<file path="src/rtl/div64_pkg.sv">
// Shared types and constants for the 64/64 sequential divider.
package div64_pkg;

   localparam int WIDTH = 64;
   localparam int CNT_W = 6;

   typedef enum logic [1:0] {
      IDLE = 2'd0,
      CALC = 2'd1,
      FIX  = 2'd2,
      DONE = 2'd3
   } state_t;

   localparam logic [WIDTH-1:0] DIVZERO_QUOT = {WIDTH{1'b1}};
   localparam logic [WIDTH-1:0] SIGNED_MIN   = {1'b1, {(WIDTH-1){1'b0}}};

endpackage

</file>
<file path="src/rtl/div64_sign_cond.sv">
// Conditional two's-complement negate; yields |x| when i_neg flags a negative operand.
module div64_sign_cond #(
   parameter int WIDTH = div64_pkg::WIDTH
) (
   input  logic [WIDTH-1:0] i_val,
   input  logic             i_neg,
   output logic [WIDTH-1:0] o_val
);

   assign o_val = i_neg ? (~i_val + {{(WIDTH-1){1'b0}}, 1'b1}) : i_val;

endmodule

</file>
<file path="src/rtl/div64x64_seq.sv">
// Iterative radix-2 non-restoring 64/64 divider with per-operand signedness.
// Optional macro DIV64_FLUSH_EN adds a synchronous i_flush abort input.
module div64x64_seq #(
   parameter int WIDTH = div64_pkg::WIDTH,
   parameter int CNT_W = div64_pkg::CNT_W
) (
   input  logic             i_clk,
   input  logic             i_rstn,
   input  logic             i_valid,
   output logic             o_ready,
   input  logic             i_diva_ns,
   input  logic             i_divb_ns,
   input  logic [WIDTH-1:0] i_diva,
   input  logic [WIDTH-1:0] i_divb,
   output logic             o_valid,
   input  logic             i_ready,
   output logic [WIDTH-1:0] o_quot,
   output logic [WIDTH-1:0] o_rem,
   output logic             o_dz
`ifdef DIV64_FLUSH_EN
   ,
   input  logic             i_flush
`endif
);

   import div64_pkg::*;

   state_t             r_state;
   state_t             w_state_nxt;
   logic [CNT_W-1:0]   r_cnt;
   logic [WIDTH:0]     r_p;
   logic [WIDTH-1:0]   r_q;
   logic [WIDTH-1:0]   r_d;
   logic               r_qneg;
   logic               r_rneg;
   logic [WIDTH-1:0]   r_quot;
   logic [WIDTH-1:0]   r_rem;
   logic               r_dz;

   logic               w_flush;
   logic               w_accept;
   logic               w_a_neg;
   logic               w_b_neg;
   logic               w_divzero;
   logic               w_ovf;
   logic [WIDTH-1:0]   w_amag;
   logic [WIDTH-1:0]   w_bmag;
   logic [WIDTH:0]     w_shift;
   logic [WIDTH:0]     w_p_nxt;
   logic [WIDTH-1:0]   w_q_nxt;
   logic [WIDTH-1:0]   w_rem_mag;
   logic [WIDTH-1:0]   w_quot_fix;
   logic [WIDTH-1:0]   w_rem_fix;
   logic               w_last;

`ifdef DIV64_FLUSH_EN
   assign w_flush = i_flush;
`else
   assign w_flush = 1'b0;
`endif

   assign w_accept  = i_valid & (r_state == IDLE) & ~w_flush;
   assign w_a_neg   = i_diva_ns & i_diva[WIDTH-1];
   assign w_b_neg   = i_divb_ns & i_divb[WIDTH-1];
   assign w_divzero = (i_divb == '0);
   assign w_ovf     = i_diva_ns & i_divb_ns & (i_diva == SIGNED_MIN) & (i_divb == DIVZERO_QUOT);
   assign w_last    = (r_cnt == CNT_W'(WIDTH-1));

   div64_sign_cond #(.WIDTH(WIDTH)) u_abs_a (
      .i_val (i_diva),
      .i_neg (w_a_neg),
      .o_val (w_amag)
   );

   div64_sign_cond #(.WIDTH(WIDTH)) u_abs_b (
      .i_val (i_divb),
      .i_neg (w_b_neg),
      .o_val (w_bmag)
   );

   // One non-restoring step: shift in the next dividend bit, then add or subtract by remainder sign.
   assign w_shift = {r_p[WIDTH-1:0], r_q[WIDTH-1]};
   assign w_p_nxt = r_p[WIDTH] ? (w_shift + {1'b0, r_d}) : (w_shift - {1'b0, r_d});
   assign w_q_nxt = {r_q[WIDTH-2:0], ~w_p_nxt[WIDTH]};

   assign w_rem_mag = r_p[WIDTH] ? (r_p[WIDTH-1:0] + r_d) : r_p[WIDTH-1:0];

   div64_sign_cond #(.WIDTH(WIDTH)) u_fix_q (
      .i_val (r_q),
      .i_neg (r_qneg),
      .o_val (w_quot_fix)
   );

   div64_sign_cond #(.WIDTH(WIDTH)) u_fix_r (
      .i_val (w_rem_mag),
      .i_neg (r_rneg),
      .o_val (w_rem_fix)
   );

   always_comb begin
      w_state_nxt = r_state;
      o_ready     = 1'b0;
      o_valid     = 1'b0;
      case (r_state)
         IDLE: begin
            o_ready = 1'b1;
            if (w_accept) begin
               w_state_nxt = (w_divzero | w_ovf) ? DONE : CALC;
            end
         end
         CALC: begin
            if (w_last) begin
               w_state_nxt = FIX;
            end
         end
         FIX: begin
            w_state_nxt = DONE;
         end
         DONE: begin
            o_valid = 1'b1;
            if (i_ready) begin
               w_state_nxt = IDLE;
            end
         end
         default: begin
            w_state_nxt = IDLE;
         end
      endcase
      if (w_flush) begin
         w_state_nxt = IDLE;
      end
   end

   always_ff @(posedge i_clk or negedge i_rstn) begin
      if (!i_rstn) begin
         r_state <= IDLE;
         r_cnt   <= '0;
         r_quot  <= '0;
         r_rem   <= '0;
         r_dz    <= 1'b0;
      end else begin
         r_state <= w_state_nxt;
         if (w_accept) begin
            r_cnt <= '0;
            if (w_divzero) begin
               r_quot <= DIVZERO_QUOT;
               r_rem  <= i_diva;
               r_dz   <= 1'b1;
            end else if (w_ovf) begin
               r_quot <= i_diva;
               r_rem  <= '0;
               r_dz   <= 1'b0;
            end
         end else if ((r_state == CALC) && !w_flush) begin
            r_cnt <= r_cnt + CNT_W'(1);
         end
         if ((r_state == FIX) && !w_flush) begin
            r_quot <= w_quot_fix;
            r_rem  <= w_rem_fix;
            r_dz   <= 1'b0;
         end
      end
   end

   // Iteration datapath carries no reset; it is always reloaded on accept.
   always_ff @(posedge i_clk) begin
      if (w_accept) begin
         r_p    <= '0;
         r_q    <= w_amag;
         r_d    <= w_bmag;
         r_qneg <= w_a_neg ^ w_b_neg;
         r_rneg <= w_a_neg;
      end else if (r_state == CALC) begin
         r_p <= w_p_nxt;
         r_q <= w_q_nxt;
      end
   end

   assign o_quot = r_quot;
   assign o_rem  = r_rem;
   assign o_dz   = r_dz;

endmodule
</file>
<file path="config.mk">
export PLATFORM = asap7
export DESIGN_NAME = div64x64_seq
export DESIGN_NICKNAME = d
export VERILOG_FILES = /design/src/rtl/div64_pkg.sv /design/src/rtl/div64_sign_cond.sv /design/src/rtl/div64x64_seq.sv
export SDC_FILE = /design/constraint.sdc
export NUM_CORES = 1
export LEC_CHECK = 0
export ABC_AREA = 1
export ABC_CLOCK_PERIOD_IN_PS = 1410
export BUFFER_PORTS_ARGS = -buffer_cell BUFx2_ASAP7_75t_R
export CAP_MARGIN = 10
export CORE_MARGIN = 2
export CORE_UTILIZATION = 45
export CORNER = TC
export CTS_CLUSTER_SIZE = 16
export DETAILED_ROUTE_END_ITERATION = 8
export SLEW_MARGIN = 10
export SYNTH_ARGS = -nofsm -noshare
export SYNTH_HDL_FRONTEND = slang
export SYNTH_SLANG_ARGS = --single-unit
export TNS_END_PERCENT = 100
</file>
<file path="constraint.sdc">
# times in ps, capacitances in fF
create_clock -name i_clk -period 1410 [get_ports i_clk]
set_input_delay 211.5 -clock i_clk [delete_from_list [all_inputs] [get_ports i_clk]]
set_output_delay 211.5 -clock i_clk [all_outputs]
set_load 1 [all_outputs]
</file>
<file path="asap7_excerpts/config.mk">
# From asap7/config.mk (excerpt)
# The design's config.mk overrides what is set with ?=.
export DONT_USE_CELLS          = *x1p*_ASAP7* *xp*_ASAP7*
export DONT_USE_CELLS          += SDF* ICG*
export MIN_ROUTING_LAYER       ?= M2
export MIN_CLK_ROUTING_LAYER   ?= M4
export MAX_ROUTING_LAYER       ?= M7
</file>
<file path="asap7_excerpts/tech.lef">
# From asap7/lef/asap7_tech_1x_201209.lef (excerpt)
LAYER M2
  TYPE ROUTING ;
  DIRECTION HORIZONTAL ;
  WIDTH 0.018 ;
  PITCH 0.045 0.036 ;
END M2
LAYER M3
  TYPE ROUTING ;
  DIRECTION VERTICAL ;
  PITCH 0.036 ;
  WIDTH 0.018 ;
END M3
LAYER M4
  TYPE ROUTING ;
  DIRECTION HORIZONTAL ;
  PITCH 0.048 ;
  WIDTH 0.024 ;
END M4
LAYER M5
  TYPE ROUTING ;
  DIRECTION VERTICAL ;
  PITCH 0.048 ;
  WIDTH 0.024 ;
END M5
LAYER M6
  TYPE ROUTING ;
  DIRECTION HORIZONTAL ;
  PITCH 0.064 ;
  WIDTH 0.032 ;
END M6
LAYER M7
  TYPE ROUTING ;
  DIRECTION VERTICAL ;
  PITCH 0.064 ;
  WIDTH 0.032 ;
  TYPE ROUTING ;
  DIRECTION VERTICAL ;
END M7
# From asap7/lef/asap7sc7p5t_28_R_1x_220121a.lef (excerpt)
SITE asap7sc7p5t
  CLASS CORE ;
  SIZE 0.054 BY 0.270 ;
END asap7sc7p5t
</file>
<file path="asap7_excerpts/setRC.tcl">
# From asap7/setRC.tcl (excerpt)
# kohm/um and fF/um, for estimates until the routed wires are extracted.
set_layer_rc -layer M2 -resistance 4.62311E-02 -capacitance 1.84542E-01
set_layer_rc -layer M3 -resistance 3.63251E-02 -capacitance 1.53955E-01
set_layer_rc -layer M4 -resistance 2.03083E-02 -capacitance 1.89434E-01
set_layer_rc -layer M5 -resistance 1.93005E-02 -capacitance 1.71593E-01
set_layer_rc -layer M6 -resistance 1.18619E-02 -capacitance 1.76146E-01
set_layer_rc -layer M7 -resistance 1.25311E-02 -capacitance 1.47030E-01
set_wire_rc -signal -resistance 3.23151E-02 -capacitance 1.73323E-01
set_wire_rc -clock -resistance 5.13971E-02 -capacitance 1.44549E-01
</file>
<file path="asap7_excerpts/cells.lib">
/* Excerpt of the cell library that the flow read, with its values unchanged. It holds, for a
   selection of cell families, the type with the most total area after synthesis of run 1. It also
   covers part of the worst setup path after synthesis of run 1. Some of that path's arcs have their
   delay table, with only the index points near the path's slews and loads. Where several tables fit
   an arc's edges, the slowest sets its delay; tables that set no delay on this path are left out.
   Further tables are examples, with their first few index points only. Units and nominal
   conditions, the same in each file, are given once. Other cells, attributes and tables are
   omitted. */
/* asap7/lib/NLDM/asap7sc7p5t_AO_RVT_TT_nldm_211120.lib.gz */
library (asap7sc7p5t_AO_RVT_TT_nldm_211120) {
  delay_model : table_lookup;
  capacitive_load_unit (1,ff);
  leakage_power_unit : "1pW";
  time_unit : "1ps";
  voltage_unit : "1V";
  nom_temperature : 25;
  nom_voltage : 0.7;
  operating_conditions (PVT_0P7V_25C) {
    process : 1;
    temperature : 25;
    voltage : 0.7;
  }
  lu_table_template (delay_template_7x7_x1) {
    variable_1 : input_net_transition;
    variable_2 : total_output_net_capacitance;
  }
  cell (AO21x1_ASAP7_75t_R) {
    area : 0.08748;
    pin (Y) {
      direction : output;
      function : "(A1 * A2) + (B)";
      timing () {
        related_pin : "B";
        timing_sense : positive_unate;
        timing_type : combinational;
        when : "(!A1 * A2)";
        cell_fall (delay_template_7x7_x1) {
          index_1 ("20, 40, 80");
          index_2 ("0.72, 1.44");
          values ( \
            "24.6174, 27.6486", \
            "28.9417, 32.0751", \
            "35.149, 38.4277" \
          );
        }
      }
    }
    pin (A1) {
      direction : input;
      capacitance : 0.556025;
      rise_capacitance : 0.556025;
      fall_capacitance : 0.547479;
    }
    pin (A2) {
      direction : input;
      capacitance : 0.57002;
      rise_capacitance : 0.57002;
      fall_capacitance : 0.56961;
    }
    pin (B) {
      direction : input;
      capacitance : 0.570737;
      rise_capacitance : 0.56451;
      fall_capacitance : 0.570737;
    }
  }
  cell (AOI21x1_ASAP7_75t_R) {
    area : 0.11664;
    leakage_power () {
      value : 126.959;
    }
    pin (Y) {
      direction : output;
      function : "(!A1 * !B) + (!A2 * !B)";
    }
    pin (A1) {
      direction : input;
      capacitance : 1.11252;
      rise_capacitance : 1.09883;
      fall_capacitance : 1.11252;
    }
    pin (A2) {
      direction : input;
      capacitance : 0.963289;
      rise_capacitance : 0.963289;
      fall_capacitance : 0.962465;
    }
    pin (B) {
      direction : input;
      capacitance : 1.13437;
      rise_capacitance : 1.13437;
      fall_capacitance : 1.1324;
    }
  }
}
/* asap7/lib/NLDM/asap7sc7p5t_INVBUF_RVT_TT_nldm_220122.lib.gz */
library (asap7sc7p5t_INVBUF_RVT_TT_nldm_211120) {
  lu_table_template (delay_template_7x7_x1) {
    variable_1 : input_net_transition;
    variable_2 : total_output_net_capacitance;
  }
  cell (BUFx6f_ASAP7_75t_R) {
    area : 0.1458;
    pin (Y) {
      direction : output;
      function : "A";
      timing () {
        related_pin : "A";
        timing_sense : positive_unate;
        timing_type : combinational;
        cell_fall (delay_template_7x7_x1) {
          index_1 ("10, 20, 40, 80");
          index_2 ("5.76, 11.52");
          values ( \
            "19.9362, 23.7036", \
            "23.4789, 27.2467", \
            "29.6023, 33.501", \
            "38.1133, 42.1747" \
          );
        }
      }
    }
    pin (A) {
      direction : input;
      capacitance : 1.20287;
      rise_capacitance : 1.20169;
      fall_capacitance : 1.20287;
    }
  }
}
/* asap7/lib/NLDM/asap7sc7p5t_OA_RVT_TT_nldm_211120.lib.gz */
library (asap7sc7p5t_OA_RVT_TT_nldm_211120) {
  lu_table_template (delay_template_7x7_x1) {
    variable_1 : input_net_transition;
    variable_2 : total_output_net_capacitance;
  }
  cell (OAI21x1_ASAP7_75t_R) {
    area : 0.11664;
    leakage_power () {
      value : 140.085;
    }
    pin (Y) {
      direction : output;
      function : "(!A1 * !A2) + (!B)";
      timing () {
        related_pin : "B";
        timing_sense : negative_unate;
        timing_type : combinational;
        when : "(!A1 * A2)";
        cell_rise (delay_template_7x7_x1) {
          index_1 ("10, 20, 40");
          index_2 ("0.72, 1.44");
          values ( \
            "7.60253, 9.22537", \
            "10.0604, 12.2765", \
            "13.3827, 16.5399" \
          );
        }
      }
    }
    pin (A1) {
      direction : input;
      capacitance : 1.1124;
      rise_capacitance : 1.1124;
      fall_capacitance : 1.09705;
    }
    pin (A2) {
      direction : input;
      capacitance : 0.952497;
      rise_capacitance : 0.952497;
      fall_capacitance : 0.952422;
    }
    pin (B) {
      direction : input;
      capacitance : 1.25069;
      rise_capacitance : 1.24855;
      fall_capacitance : 1.25069;
    }
  }
}
/* asap7/lib/NLDM/asap7sc7p5t_SEQ_RVT_TT_nldm_220123.lib */
library (asap7sc7p5t_SEQ_RVT_TT_nldm_220123) {
  cell (DFFHQNx1_ASAP7_75t_R) {
    area : 0.2916;
    leakage_power () {
      value : 229.737;
    }
    pin (QN) {
      direction : output;
      function : "IQN";
    }
    pin (CLK) {
      direction : input;
      capacitance : 0.474736;
      rise_capacitance : 0.474467;
      fall_capacitance : 0.474736;
    }
    pin (D) {
      direction : input;
      capacitance : 0.558822;
      rise_capacitance : 0.558822;
      fall_capacitance : 0.555706;
    }
    ff (IQN,IQNN) {
      clocked_on : "CLK";
      next_state : "!D";
    }
  }
}
/* asap7/lib/NLDM/asap7sc7p5t_SIMPLE_RVT_TT_nldm_211120.lib.gz */
library (asap7sc7p5t_SIMPLE_RVT_TT_nldm_211120) {
  lu_table_template (delay_template_7x7_x1) {
    variable_1 : input_net_transition;
    variable_2 : total_output_net_capacitance;
  }
  power_lut_template (power_template_7x7_x1) {
    variable_1 : input_transition_time;
    variable_2 : total_output_net_capacitance;
  }
  cell (NAND2x1_ASAP7_75t_R) {
    area : 0.08748;
    leakage_power () {
      value : 91.2355;
    }
    pin (Y) {
      direction : output;
      function : "(!A) + (!B)";
      internal_power () {
        related_pin : "B";
        rise_power (power_template_7x7_x1) {
          index_1 ("5, 10, 20");
          index_2 ("0.72, 1.44, 2.88");
          values ( \
            "0.193895, 0.201608, 0.207855", \
            "0.186267, 0.19231, 0.1993", \
            "0.178721, 0.183319, 0.190284" \
          );
        }
      }
    }
    pin (A) {
      direction : input;
      capacitance : 0.990183;
      rise_capacitance : 0.990183;
      fall_capacitance : 0.953971;
    }
    pin (B) {
      direction : input;
      capacitance : 0.990331;
      rise_capacitance : 0.988843;
      fall_capacitance : 0.990331;
    }
  }
  cell (NAND2x2_ASAP7_75t_R) {
    area : 0.1458;
    pin (Y) {
      direction : output;
      function : "(!A) + (!B)";
      timing () {
        related_pin : "B";
        timing_sense : negative_unate;
        timing_type : combinational;
        cell_fall (delay_template_7x7_x1) {
          index_1 ("20, 40");
          index_2 ("5.76, 11.52, 23.04");
          values ( \
            "17.8812, 26.0806, 42.7069", \
            "23.338, 32.9277, 49.4609" \
          );
        }
      }
    }
    pin (A) {
      direction : input;
      capacitance : 1.92205;
      rise_capacitance : 1.92205;
      fall_capacitance : 1.84754;
    }
    pin (B) {
      direction : input;
      capacitance : 2.03952;
      rise_capacitance : 2.03814;
      fall_capacitance : 2.03952;
    }
  }
  cell (NOR2x1_ASAP7_75t_R) {
    area : 0.08748;
    leakage_power () {
      value : 82.0628;
    }
    pin (Y) {
      direction : output;
      function : "(!A * !B)";
      timing () {
        related_pin : "B";
        timing_sense : negative_unate;
        timing_type : combinational;
        cell_rise (delay_template_7x7_x1) {
          index_1 ("20, 40");
          index_2 ("1.44, 2.88, 5.76");
          values ( \
            "15.8252, 21.623, 32.8967", \
            "20.4139, 27.8606, 39.4473" \
          );
        }
      }
      internal_power () {
        related_pin : "B";
        rise_power (power_template_7x7_x1) {
          index_1 ("5, 10, 20");
          index_2 ("0.72, 1.44, 2.88");
          values ( \
            "0.228081, 0.232551, 0.235763", \
            "0.22085, 0.227728, 0.229636", \
            "0.215885, 0.21955, 0.223622" \
          );
        }
      }
    }
    pin (A) {
      direction : input;
      capacitance : 1.00136;
      rise_capacitance : 0.963743;
      fall_capacitance : 1.00136;
    }
    pin (B) {
      direction : input;
      capacitance : 1.01718;
      rise_capacitance : 1.01718;
      fall_capacitance : 1.01471;
    }
  }
  cell (OR3x1_ASAP7_75t_R) {
    area : 0.08748;
    pin (Y) {
      direction : output;
      function : "(A) + (B) + (C)";
      timing () {
        related_pin : "A";
        timing_sense : positive_unate;
        timing_type : combinational;
        cell_fall (delay_template_7x7_x1) {
          index_1 ("5, 10, 20, 40, 80");
          index_2 ("0.72, 1.44, 2.88, 5.76");
          values ( \
            "25.7458, 29.3404, 35.2803, 45.5561", \
            "26.7856, 30.3813, 36.3023, 46.604", \
            "29.6559, 33.2429, 39.1567, 49.4658", \
            "35.1281, 38.7962, 44.7739, 55.0552", \
            "43.2963, 47.0516, 53.1983, 63.8639" \
          );
        }
      }
    }
    pin (A) {
      direction : input;
      capacitance : 0.591509;
      rise_capacitance : 0.591509;
      fall_capacitance : 0.589412;
    }
    pin (B) {
      direction : input;
      capacitance : 0.553062;
      rise_capacitance : 0.541743;
      fall_capacitance : 0.553062;
    }
    pin (C) {
      direction : input;
      capacitance : 0.553348;
      rise_capacitance : 0.540973;
      fall_capacitance : 0.553348;
    }
  }
}
</file>
=== The excerpt's cells in the synthesized netlist of run 1 ===
{| class="wikitable"
|+ Instances and area
! library cell !! number !! area of all instances (um^2)
|-
| NOR2x1 || 768 || 67.185
|-
| NAND2x1 || 704 || 61.586
|-
| OAI21x1 || 488 || 56.920
|-
| DFFHQNx1 || 195 || 56.862
|-
| AOI21x1 || 475 || 55.404
|-
| AO21x1 || 400 || 34.992
|-
| OR3x1 || 64 || 5.599
|-
| NAND2x2 || 20 || 2.916
|-
| BUFx6f || 10 || 1.458
|-
| other types (39) || 2723 || 292.358
|-
| total || 5847 || 635.280
|}

=== Slew, load and delay along the worst setup path after synthesis of run 1 ===
OpenSTA, ideal clock, no wires.

* Kind: input -> register
* Input arrival: 211.5 ps

{| class="wikitable"
|+ Arcs
! library cell !! pins !! transitions !! input transition (ps) !! load (fF) !! arc delay (ps) !! output arrival (ps)
|-
| INVx1 || A -> Y || fall -> rise || 0.0 || 1.69 || 9.1 || 220.6
|-
| AND3x1 || A -> Y || rise -> rise || 16.6 || 2.16 || 32.1 || 252.7
|-
| AND3x1 || A -> Y || rise -> rise || 24.9 || 2.01 || 33.5 || 286.2
|-
| NAND2x1 || B -> Y || rise -> fall || 23.8 || 2.13 || 16.2 || 302.4
|-
| OR3x1 || A -> Y || fall -> fall || 19.8 || 2.01 || 35.5 || 337.9
|-
| NOR2x1 || B -> Y || fall -> rise || 20.5 || 2.01 || 18.2 || 356.1
|-
| NAND2x1 || B -> Y || rise -> fall || 24.0 || 3.38 || 20.3 || 376.4
|-
| OR3x1 || A -> Y || fall -> fall || 26.7 || 3.65 || 43.8 || 420.2
|-
| NOR2x2 || B -> Y || fall -> rise || 31.2 || 5.13 || 23.7 || 444.0
|-
| NAND3x1 || A -> Y || rise -> fall || 31.1 || 3.65 || 22.9 || 466.9
|-
| NOR3x2 || A -> Y || fall -> rise || 31.5 || 4.61 || 23.2 || 490.1
|-
| NAND2x2 || B -> Y || rise -> fall || 32.4 || 8.07 || 24.9 || 515.0
|-
| NAND2x2 || B -> Y || fall -> rise || 32.6 || 1.55 || 16.7 || 531.6
|-
| AOI21x1 || A2 -> Y || rise -> fall || 17.4 || 4.09 || 20.5 || 552.2
|-
| BUFx6f || A -> Y || fall -> fall || 34.2 || 8.18 || 29.4 || 581.6
|-
| BUFx3 || A -> Y || fall -> fall || 14.7 || 7.56 || 28.1 || 609.7
|-
| AO21x1 || B -> Y || fall -> fall || 21.4 || 1.25 || 27.2 || 636.9
|-
| OAI21x1 || B -> Y || fall -> rise || 13.4 || 0.56 || 8.0 || 644.9
|}

* Data arrival time: 644.9 ps
* Data required time: 1383.1 ps
* Slack: 738.2 ps

==> metrics.txt, run 1 <==
status finished clean; Highest Signal Layer M7; Synth Instances 5,847; largest net degree at the start of global routing approximately 130; WL/cell approximately 3.1 µm; initial core utilization 0.455; M3 Wirelength between 9000 and 10,000 µm; ys async rst share 0.413; GRT Total Usage 0.130; RSZ-0062 raised after global routing false; clock latency on the worst-skew pair approximately 110 ps; Placed Area roughly 650 µm²; most instantiated library cell after synthesis INVx1; Yosys cell types 48; DR WL M4 between 1500 and 2000 µm; CP Data Required Time between 1000 and 1500 ps; die height between 40 and 50 µm; vias per cell roughly 8.0; # rows between 100 and 150; average cell area after synthesis between 0.1 and 0.15 µm²; postcts setup bufs 0; WS Path Type in -> reg; YS warnings 1; WP data arrival between 900 and 1000 ps; Synth Register Bits between 300 and 400; post-synth top area cell NOR2x1; Final Cell Area 662 µm²; CTS tree done; area of the die approximately 0.0017 mm²; Core ar. approximately 0.0014 mm²; post-cts hold buffer count 0; Final Hold Vio Count 0; area grow syn2layout 4.16%; CTS Buffer Depth 3; DR pass1 iterations 4; number of buffers created by CTS 25; Resized cells post-CTS 0; max-cap violations 0; fin crit share 0.619; Commonest cells post-synth INVx1, NOR2x1, NAND2x1, OAI21x1, AOI21x1; GRT overflow 0; global-route wire length before repair ~27,000 µm; Synth area leaders NOR2x1, NAND2x1, OAI21x1; Fmax 1150 MHz; layout filler cell count 7,828; area of the multi-input gates roughly 460 µm²; Reg area around 110 µm²; post-route ant nets 0; Pins Over Slew Limit 0; GPL Wtd Cong approximately 0.65; fraction of layout cells with a size suffix above 1 0.206; Worst-path clk slew 15 ps; Worst-Margin Slew 248 ps; H-tree levels 1; WL M2 7410 µm; Port Buffer Count between 200 and 300; Worst setup SP type primary input; Synth top area share 0.106; number of global-route vias before repair 43,800; IO Pins ~270; post-DP HPWL around 16,000 µm; CTS Root Buffer Type BUFx8; die width just over 40 µm; Period minus WS final about 870 ps; Max-Slew Margin vs Limit 0.224; CP Max Fanout around 80; post-synthesis sequential area ratio 0.171; fin nets between 6,000 and 7,000; Remaining DRCs 0; Worst Clk Skew approximately 13 ps; Iter 0 DRT Violations 753; n_diodes 0; setup TNS 0 ps; worst min-delay path class reg -> reg; final setup fails 0; Primary FF master, synth DFFHQNx1; Post-Syn Area between 600 and 700 µm²; TritonCTS Sinks between 300 and 400; crit path capture type flop; final WL about 19,000 µm; vias post-DR 51,100
[cell usage in the layout, fill, tap and decap left out, drive strengths merged, types with 6 or more instances in the layout]
master / Yosys / layout
OA21: 100 / 100
AND5: 25 / 25
AND3: 165 / 165
AND2: 265 / 265
NAND2: 724 / 724
OA211: 11 / 11
BUF: 284 / 334
AO21: 401 / 401
MAJ: 14 / 14
INV: 878 / 880
NOR2: 789 / 789
OR3: 64 / 64
XOR2: 342 / 342
AOI22: 33 / 33
NAND3: 85 / 85
OAI22: 14 / 14
AOI21: 475 / 475
DFFASRHQN: 137 / 137
AO221: 6 / 6
OR4: 9 / 9
AOI211: 9 / 9
OAI21: 488 / 488
DFFHQN: 195 / 195
OR2: 19 / 19
TIEHI: 1 / 137
AO22: 14 / 14
NOR3: 45 / 45
XNOR2: 80 / 80
AO32: 100 / 100
AND4: 67 / 67
[metal layers]
layer / vias up / global-route usage
M7: - / 0
M6: 2 / 0
M5: 2 / 0.0301
M4: 379 / 0.0203
M3: 3076 / 0.271
M2: 28500 / 0.307
M1: 19100 / -
[worst paths after layout]
path	slack (ps)	endpoint	depth (start not counted)	start
hold / removal	56	o_quot[37]	1	o_quot[37]
setup reg to reg	655	o_rem[40]	15	r_p[64]
hold reg to reg	56	o_quot[37]	1	o_quot[37]
setup / recovery	537	o_rem[51]	20	i_divb[1]
max in group asynchronous	1140	o_rem[10]	2	i_rstn
min in group asynchronous	120	o_quot[61]	1	i_rstn
[area by class of cell]
cell class                      instances  share of cell area
Timing Repair Buffer                  292              0.0350
Multi-Input combinational cell       4352               0.703
Inverter                              878              0.0586
Clock buffer                           42              0.0136
Tie cell                              137             0.00906
Sequential cell                       332               0.165
Tap cell                              346              0.0152
Clock inverter                          4             0.00137
[critical path: stages]
cell	delay (ps)
BUFx2	18
INVx1	14
AND3x1	36
AND3x1	35
NAND2x1	18
OR3x1	37
NOR2x1	19
NAND2x1	22
OR3x1	46
NOR2x2	26
NAND3x1	26
NOR3x2	29
NAND2x2	11
BUFx3	51
NAND2x2	27
AOI21x1	22
BUFx6f	48
BUFx3	103
AND2x2	49
AOI21x1	13
[flip-flops by register name, summed over array words and instances (netlist names)]
register  flops
r_p          65
o_quot       64
o_rem        64
r_d          64
r_q          64
r_cnt         6
r_state       2
o_dz          1
r_qneg        1
r_rneg        1
[metrics by stage]
stage | worst slack, ps | hold slack (ps) | instances | util
after floorplan | 738 | 54.7 | 5983 | -
after global placement | 506 | 56.7 | 6334 | 0.466
after detailed placement | 498 | 56.9 | 6334 | 0.466
after CTS | 608 | 56.5 | 6380 | 0.473
after global routing | 528 | 57.6 | 6383 | 0.474
final | 537 | 56.2 | 6383 | 0.474
[logic make-up (layout without fill, tap and decap cells)]
logic type | Yosys count | count (layout) | synth area share
other | 1 | 137 | 0.0000689
AND/OR/NAND/NOR | 2259 | 2259 | 0.334
flip-flops | 332 | 332 | 0.171
XOR/XNOR | 422 | 422 | 0.107
buffers and inverters | 1162 | 1216 | 0.0969
adder cells (fa/ha/maj) | 16 | 16 | 0.00353
AO/OA/AOI/OAI | 1655 | 1655 | 0.287
Power of run 1 is not shown: default switching activity piles up to over one toggle a cycle in this logic, so the estimate is an artifact.
==> inputs of run 2 (changes only) <==
--- a/config.mk
+++ b/config.mk
@@ -6,7 +6,7 @@
 export NUM_CORES = 1
 export LEC_CHECK = 0
 export ABC_AREA = 1
-export ABC_CLOCK_PERIOD_IN_PS = 1410
+export ABC_CLOCK_PERIOD_IN_PS = 740
 export BUFFER_PORTS_ARGS = -buffer_cell BUFx2_ASAP7_75t_R
 export CAP_MARGIN = 10
 export CORE_MARGIN = 2
@@ -14,6 +14,7 @@
 export CORNER = TC
 export CTS_CLUSTER_SIZE = 16
 export DETAILED_ROUTE_END_ITERATION = 8
+export PLACE_DENSITY = 0.66
 export SLEW_MARGIN = 10
 export SYNTH_ARGS = -nofsm -noshare
 export SYNTH_HDL_FRONTEND = slang
==> constraint.sdc (replaced) <==
# times in ps, capacitances in fF
create_clock -name i_clk -period 740 [get_ports i_clk]
set_input_delay 111 -clock i_clk [delete_from_list [all_inputs] [get_ports i_clk]]
set_output_delay 111 -clock i_clk [all_outputs]
set_load 1 [all_outputs]
==> run 2 against run 1 <==
Against the previous run:
- the run now ends with slew limit unresolved
- critical path depth decreased by 1
- cell area up 0.41%
- worst setup slack got worse by 470 ps
- largest cell class unchanged
==> metrics.txt, run 2 (synthesized netlist as in run 1, its figures left out) <==
WP data arrival 755 ps (-197 ps); post-cts hold buffer count 0 (unchanged); Post-Place Cells 6,371 (+0.58%); Final Hold Vio Count 0 (unchanged); GRT overflow 0 (unchanged); GPL Wtd Cong 0.668 (+2.9%); CP max-delay cell DFFHQNx1; CP Max Fanout 8 (-90%); RSZ-0062 raised after global routing false; post-route ant nets 0 (unchanged); area grow syn2layout 4.59%; CP cell instances INVx1, FAx1, INVx1, XOR2x2, AOI21x1, AND2x2, NAND2x1, NOR2x1, NAND2x2, NOR3x1, NAND3x2, NOR3x1, NAND2x1, NOR2x1, NAND2x1, OAI21x1, NAND2x1, OAI21x1, OAI21x1; crit-path most repeated cell NAND2x1; Final Util 0.476 (+0.00193); Min Hold Slack 17.9 ps (-38.3 ps); die height 41.6 µm (unchanged); crit path capture type flop; WL/cell 3.02 µm (-1.1%); vias post-DR 51,500 (+0.78%); CTS Buffer Depth 3 (unchanged); largest net degree at the start of global routing 116 (-7.9%); number of global-route vias before repair 44,800 (+2.2%); post-DP HPWL 16,400 µm (+0.70%); Worst Clk Skew 16.9 ps (+3.43 ps); CP Data Required Time 826 ps (-664 ps); Remaining DRCs 0 (unchanged); clock latency on the worst-skew pair 111 ps (+5 ps); status finished with violations; setup TNS 0 ps (unchanged); Largest register FFs 65 (unchanged); fin nets 6,188 (+0.55%); fin crit share 0.904; Port Buffer Count 264 (unchanged); CP max stage delay 90 ps (-13 ps); fin cells 6,417 (+0.53%); violated checks slew limit; global-route wire length before repair 27,400 µm (-0.10%); CTS Root Buffer Type BUFx8; IO Pins 265 (unchanged); final WL 19,400 µm (-0.57%); WS Path Type reg -> reg; # rows 138 (unchanged); Resized cells post-CTS 0 (unchanged); CP delay by family, top simple AND/OR/NAND/NOR gates; Period minus WS final between 600 and 700 ps; highest-count cells in the layout ignoring fill and taps INVx1, NOR2x1, NAND2x1; area of the die 0.00173 mm² (unchanged); n_diodes 0 (unchanged); Core ar. 0.00140 mm² (unchanged); die width 41.6 µm (unchanged); Worst-Margin Slew 328 ps (+79.3 ps); max-cap violations 0 (unchanged); number of buffers created by CTS 25 (unchanged); Worst setup SP type flop; TritonCTS Sinks 332 (unchanged); H-tree levels 1 (unchanged); DR pass1 iterations 5 (+1); Critical path buffers and inverters 2 (-3); CTS tree done; Pins Over Slew Limit 21 (+21); fraction of layout cells with a size suffix above 1 0.210 (+0.00445); Iter 0 DRT Violations 803 (+6.6%); postcts setup bufs 0 (unchanged); Max-Slew Margin vs Limit -0.0240 (-0.248); vias per cell 8.03 (+0.25%); Fmax 1490 MHz; final setup fails 0 (unchanged); Worst-path clk slew 16 ps (about the same); FF-to-FF setup slack 71 ps (-585 ps); Largest Register r_p; worst min-delay path class in -> async; GRT Total Usage 0.129 (-0.000795); initial core utilization 0.455 (unchanged); most common cell after layout, fill and taps aside INVx1
[run 2: cell count changes in the layout (fill, tap and decap cells not counted)]
| cell | delta |
|---|---|
| CKINVDCx5p33 | -1 |
| BUFx24 | -2 |
| BUFx2 | -1 |
| BUFx3 | +32 |
| INVx3 | -2 |
| INVx5 | +1 |
| BUFx6f | +2 |
| BUFx10 | +4 |
| BUFx4 | +1 |
[run 2: path summary, 6_finish.rpt]
kind | start | endpoint | cells past startpoint
min in group i_clk | i_diva[45] | o_rem[45] | 3
max in group asynchronous | i_rstn | r_cnt[2] | 2
setup / recovery | r_d[1] | o_rem[60] | 19
hold reg to reg | o_quot[15] | o_quot[15] | 1
setup reg to reg | r_d[1] | o_rem[60] | 19
hold / removal | i_rstn | o_rem[49] | 1
[run 2: cell type report]
type / instances / area (µm²)
Fill cell: 7692 / 732
Multi-Input combinational cell: 4352 / 465
Sequential cell: 332 / 109
Inverter: 878 / 38.8
Timing Repair Buffer: 326 / 25.6
Tap cell: 346 / 10.1
Clock buffer: 44 / 9.67
Tie cell: 137 / 5.99
Clock inverter: 2 / 0.539
[run 2: metrics by stage]
stage,worst slack (ps),instance area [µm²]
global placement,68.7,654
global route,44.5,664
CTS,77.7,664
detailed placement,61.9,654
floorplan,166,641
finish,70.8,664
[run 2: metal layers]
| metal | vias to the layer above | wire length, µm | GRT usage |
|---|---|---|---|
| M1 | 19200 | - | - |
| M2 | 28400 | 7070 | 0.301 |
| M3 | 3485 | 9370 | 0.268 |
| M4 | 400 | 2030 | 0.0230 |
| M5 | 6 | 838 | 0.0312 |
| M6 | 6 | 18 | 0.00109 |
| M7 | - | 31 | 0.00183 |
Power of run 2 is left out for the same reason.
==> inputs of run 3 (changes only) <==
--- a/config.mk
+++ b/config.mk
@@ -5,14 +5,12 @@
 export SDC_FILE = /design/constraint.sdc
 export NUM_CORES = 1
 export LEC_CHECK = 0
-export ABC_AREA = 1
 export ABC_CLOCK_PERIOD_IN_PS = 740
 export BUFFER_PORTS_ARGS = -buffer_cell BUFx2_ASAP7_75t_R
 export CAP_MARGIN = 10
 export CORE_MARGIN = 2
 export CORE_UTILIZATION = 45
 export CORNER = TC
-export CTS_CLUSTER_SIZE = 16
 export DETAILED_ROUTE_END_ITERATION = 8
 export PLACE_DENSITY = 0.66
 export SLEW_MARGIN = 10
==> run 3 against run 2 <==
Against the previous run:
- the flow now finishes without violations
- register-to-register slack got worse by 39 ps
- sequential share of layout area is 1.0 points higher
- die area decreased by 6.0%
- cell count is 15% lower
- routed wire length is 8.2% lower
- worst hold slack gained 11 ps
- via count down 3.0%
- global-route usage is 0.52 points lower
- clock skew down 4.3 ps
- count of clock-buffer cells in the layout down 11
- utilization is 0.46 points higher
- highest routed layer is now M6
==> metrics.txt, run 3 <==
vias post-DR 50,000 (-3.0%); Setup WS post-layout 31.7 ps (-39.1 ps); GRT overflow 0 (unchanged); CTS Buffer Depth 3 (unchanged); Port Buffer Count 264 (unchanged); Primary FF master, synth DFFHQNx1; CP delay by family, top simple AND/OR/NAND/NOR gates; Period minus WS final 708 ps (+39.1 ps); CP max stage delay 80 ps (-10 ps); post-synth top area cell DFFHQNx1; most instantiated library cell after synthesis AO21x1; GRT Total Usage 0.124 (-0.00524); crit path capture type flop; postcts setup bufs 0 (unchanged); Reg area 109 µm² (unchanged); Largest register FFs 65 (unchanged); clock latency on the worst-skew pair 102 ps (-10 ps); Fmax 1410 MHz (-5.5%); status finished clean; die height 40.3 µm (-3.1%); area of the die 0.00162 mm² (-6.0%); number of buffers created by CTS 22 (-12%); CP cell instances INVx1, FAx1, MAJx2, OA21x2, OA211x2, OR4x1, OR4x1, AO211x2, OR4x1, NOR3x1, AND5x1, AND5x1, OR2x2, XOR2x2, AO222x2; WP data arrival 798 ps (+43 ps); Setup Slack @ Placement -22.1 ps (-83.9 ps); area of the multi-input gates 443 µm² (-4.6%); RSZ-0062 raised after global routing false; Post-Syn Area 593 µm² (-6.6%); layout filler cell count 7,011 (-8.9%); Final Hold Vio Count 0 (unchanged); post-DP HPWL 14,500 µm (-12%); CTS tree done; Min Hold Slack 29.1 ps (+11.2 ps); post-cts hold buffer count 0 (unchanged); Synth Register Bits 332 (unchanged); IO Pins 265 (unchanged); Synth top area share 0.0959 (-0.00988); Pins Over Slew Limit 0 (-100%); global-route wire length before repair 25,400 µm (-7.5%); die width 40.3 µm (-3.1%); crit-path most repeated cell OR4x1; Iter 0 DRT Violations 1,332 (+66%); Remaining DRCs 0 (unchanged); average cell area after synthesis 0.120 µm² (+11%); Worst setup SP type flop; largest net degree at the start of global routing 79 (-32%); WL/cell 3.24 µm (+7.4%); Worst-Margin Slew 244 ps (-83.7 ps); fraction of layout cells with a size suffix above 1 0.404 (+0.194); most common cell after layout, fill and taps aside AO21x1; fin cells 5,486 (-15%); Core ar. 0.00130 mm² (-6.8%); post-synthesis sequential area ratio 0.183 (+0.0122); n_diodes 0 (unchanged); CP max-delay cell DFFHQNx1; H-tree levels 1 (unchanged); ys async rst share 0.413 (unchanged); final WL 17,800 µm (-8.2%); CTS Root Buffer Type BUFx8; area grow syn2layout 5.41%; GPL Wtd Cong 0.679 (+1.6%); Placed Area 616 µm² (-5.8%); max-cap violations 0 (unchanged); Critical path buffers and inverters 1 (-1); worst min-delay path class in -> async; fin nets 5,273 (-15%); Yosys cell types 47 (-2.1%); Max-Slew Margin vs Limit 0.238 (+0.262); DR pass1 iterations 5 (unchanged); WS Path Type reg -> reg; highest-count cells in the layout ignoring fill and taps AO21x1, XNOR2x2, NAND2x1; CP Data Required Time 830 ps (+4 ps); CP Max Fanout 8 (unchanged); Worst-path clk slew 17 ps (about the same); Commonest cells post-synth AO21x1, BUFx2, XNOR2x2, NAND2x1, INVx1; initial core utilization 0.456 (+0.000834); final setup fails 0 (unchanged); Largest Register r_p; vias per cell 9.11 (+13%); # rows 133 (-3.6%); Synth area leaders DFFHQNx1, DFFASRHQNx1, XNOR2x2; TritonCTS Sinks 332 (unchanged); fin crit share 0.957 (+0.0528); Worst Clk Skew 12.6 ps (-4.25 ps); Synth Instances 4,926 (-16%); Post-Place Cells 5,444 (-15%); YS warnings 1 (unchanged); Resized cells post-CTS 0 (unchanged); Final Cell Area 625 µm² (-5.9%); number of global-route vias before repair 42,000 (-6.2%); post-route ant nets 0 (unchanged)
==> run 3: cell count changes after synthesis, moves of 166 or more <==
cell | previous run | this run
AOI21x1 | 475 | 82
NAND2x1 | 704 | 305
XNOR2x2 | 78 | 309
NOR2x1 | 768 | 138
OAI21x1 | 488 | 118
OA21x2 | 100 | 270
BUFx2 | 190 | 356
INVx1 | 866 | 301
OR3x1 | 64 | 252
==> run 3: kinds of logic after synthesis <==
group,share of synthesized area
adder cells (fa/ha/maj),0.0166
flip-flops,0.183
XOR/XNOR,0.138
other,0.0000738
AO/OA/AOI/OAI,0.300
buffers and inverters,0.0687
AND/OR/NAND/NOR,0.293
==> run 3: through the flow <==
stage	setup TNS [ps]	util
after floorplan	0	-
after global placement	-306	0.473
after detailed placement	-880	0.473
after CTS	0	0.480
after global routing	0	0.480
final	0	0.480
==> run 3: layout make-up <==
type / count / share of cell area
Clock inverter: 7 / 0.00149
Timing Repair Buffer: 424 / 0.0560
Tie cell: 137 / 0.00959
Clock buffer: 33 / 0.0127
Multi-Input combinational cell: 3919 / 0.709
Inverter: 301 / 0.0211
Tap cell: 333 / 0.0155
Sequential cell: 332 / 0.174
==> run 3: path summary, 6_finish.rpt <==
path	startpoint	to	slack [ps]	cells past startpoint
min reg2reg	o_quot[51]	o_quot[51]	57	1
max reg2reg	r_d[1]	o_rem[48]	32	15
max	r_d[1]	o_rem[48]	32	15
max in group asynchronous	i_rstn	r_cnt[3]	564	2
min	i_rstn	o_quot[11]	29	1
min in group i_clk	i_ready	r_state[1]	45	3
==> run 3: metal layers <==
metal	up-vias	wire (µm)	track usage
M7	-	0	0
M6	0	5	0
M5	5	425	0.0193
M4	240	2490	0.0377
M3	3676	8030	0.236
M2	27800	6830	0.311
M1	18200	-	-
Power of run 3 is left out for the same reason.
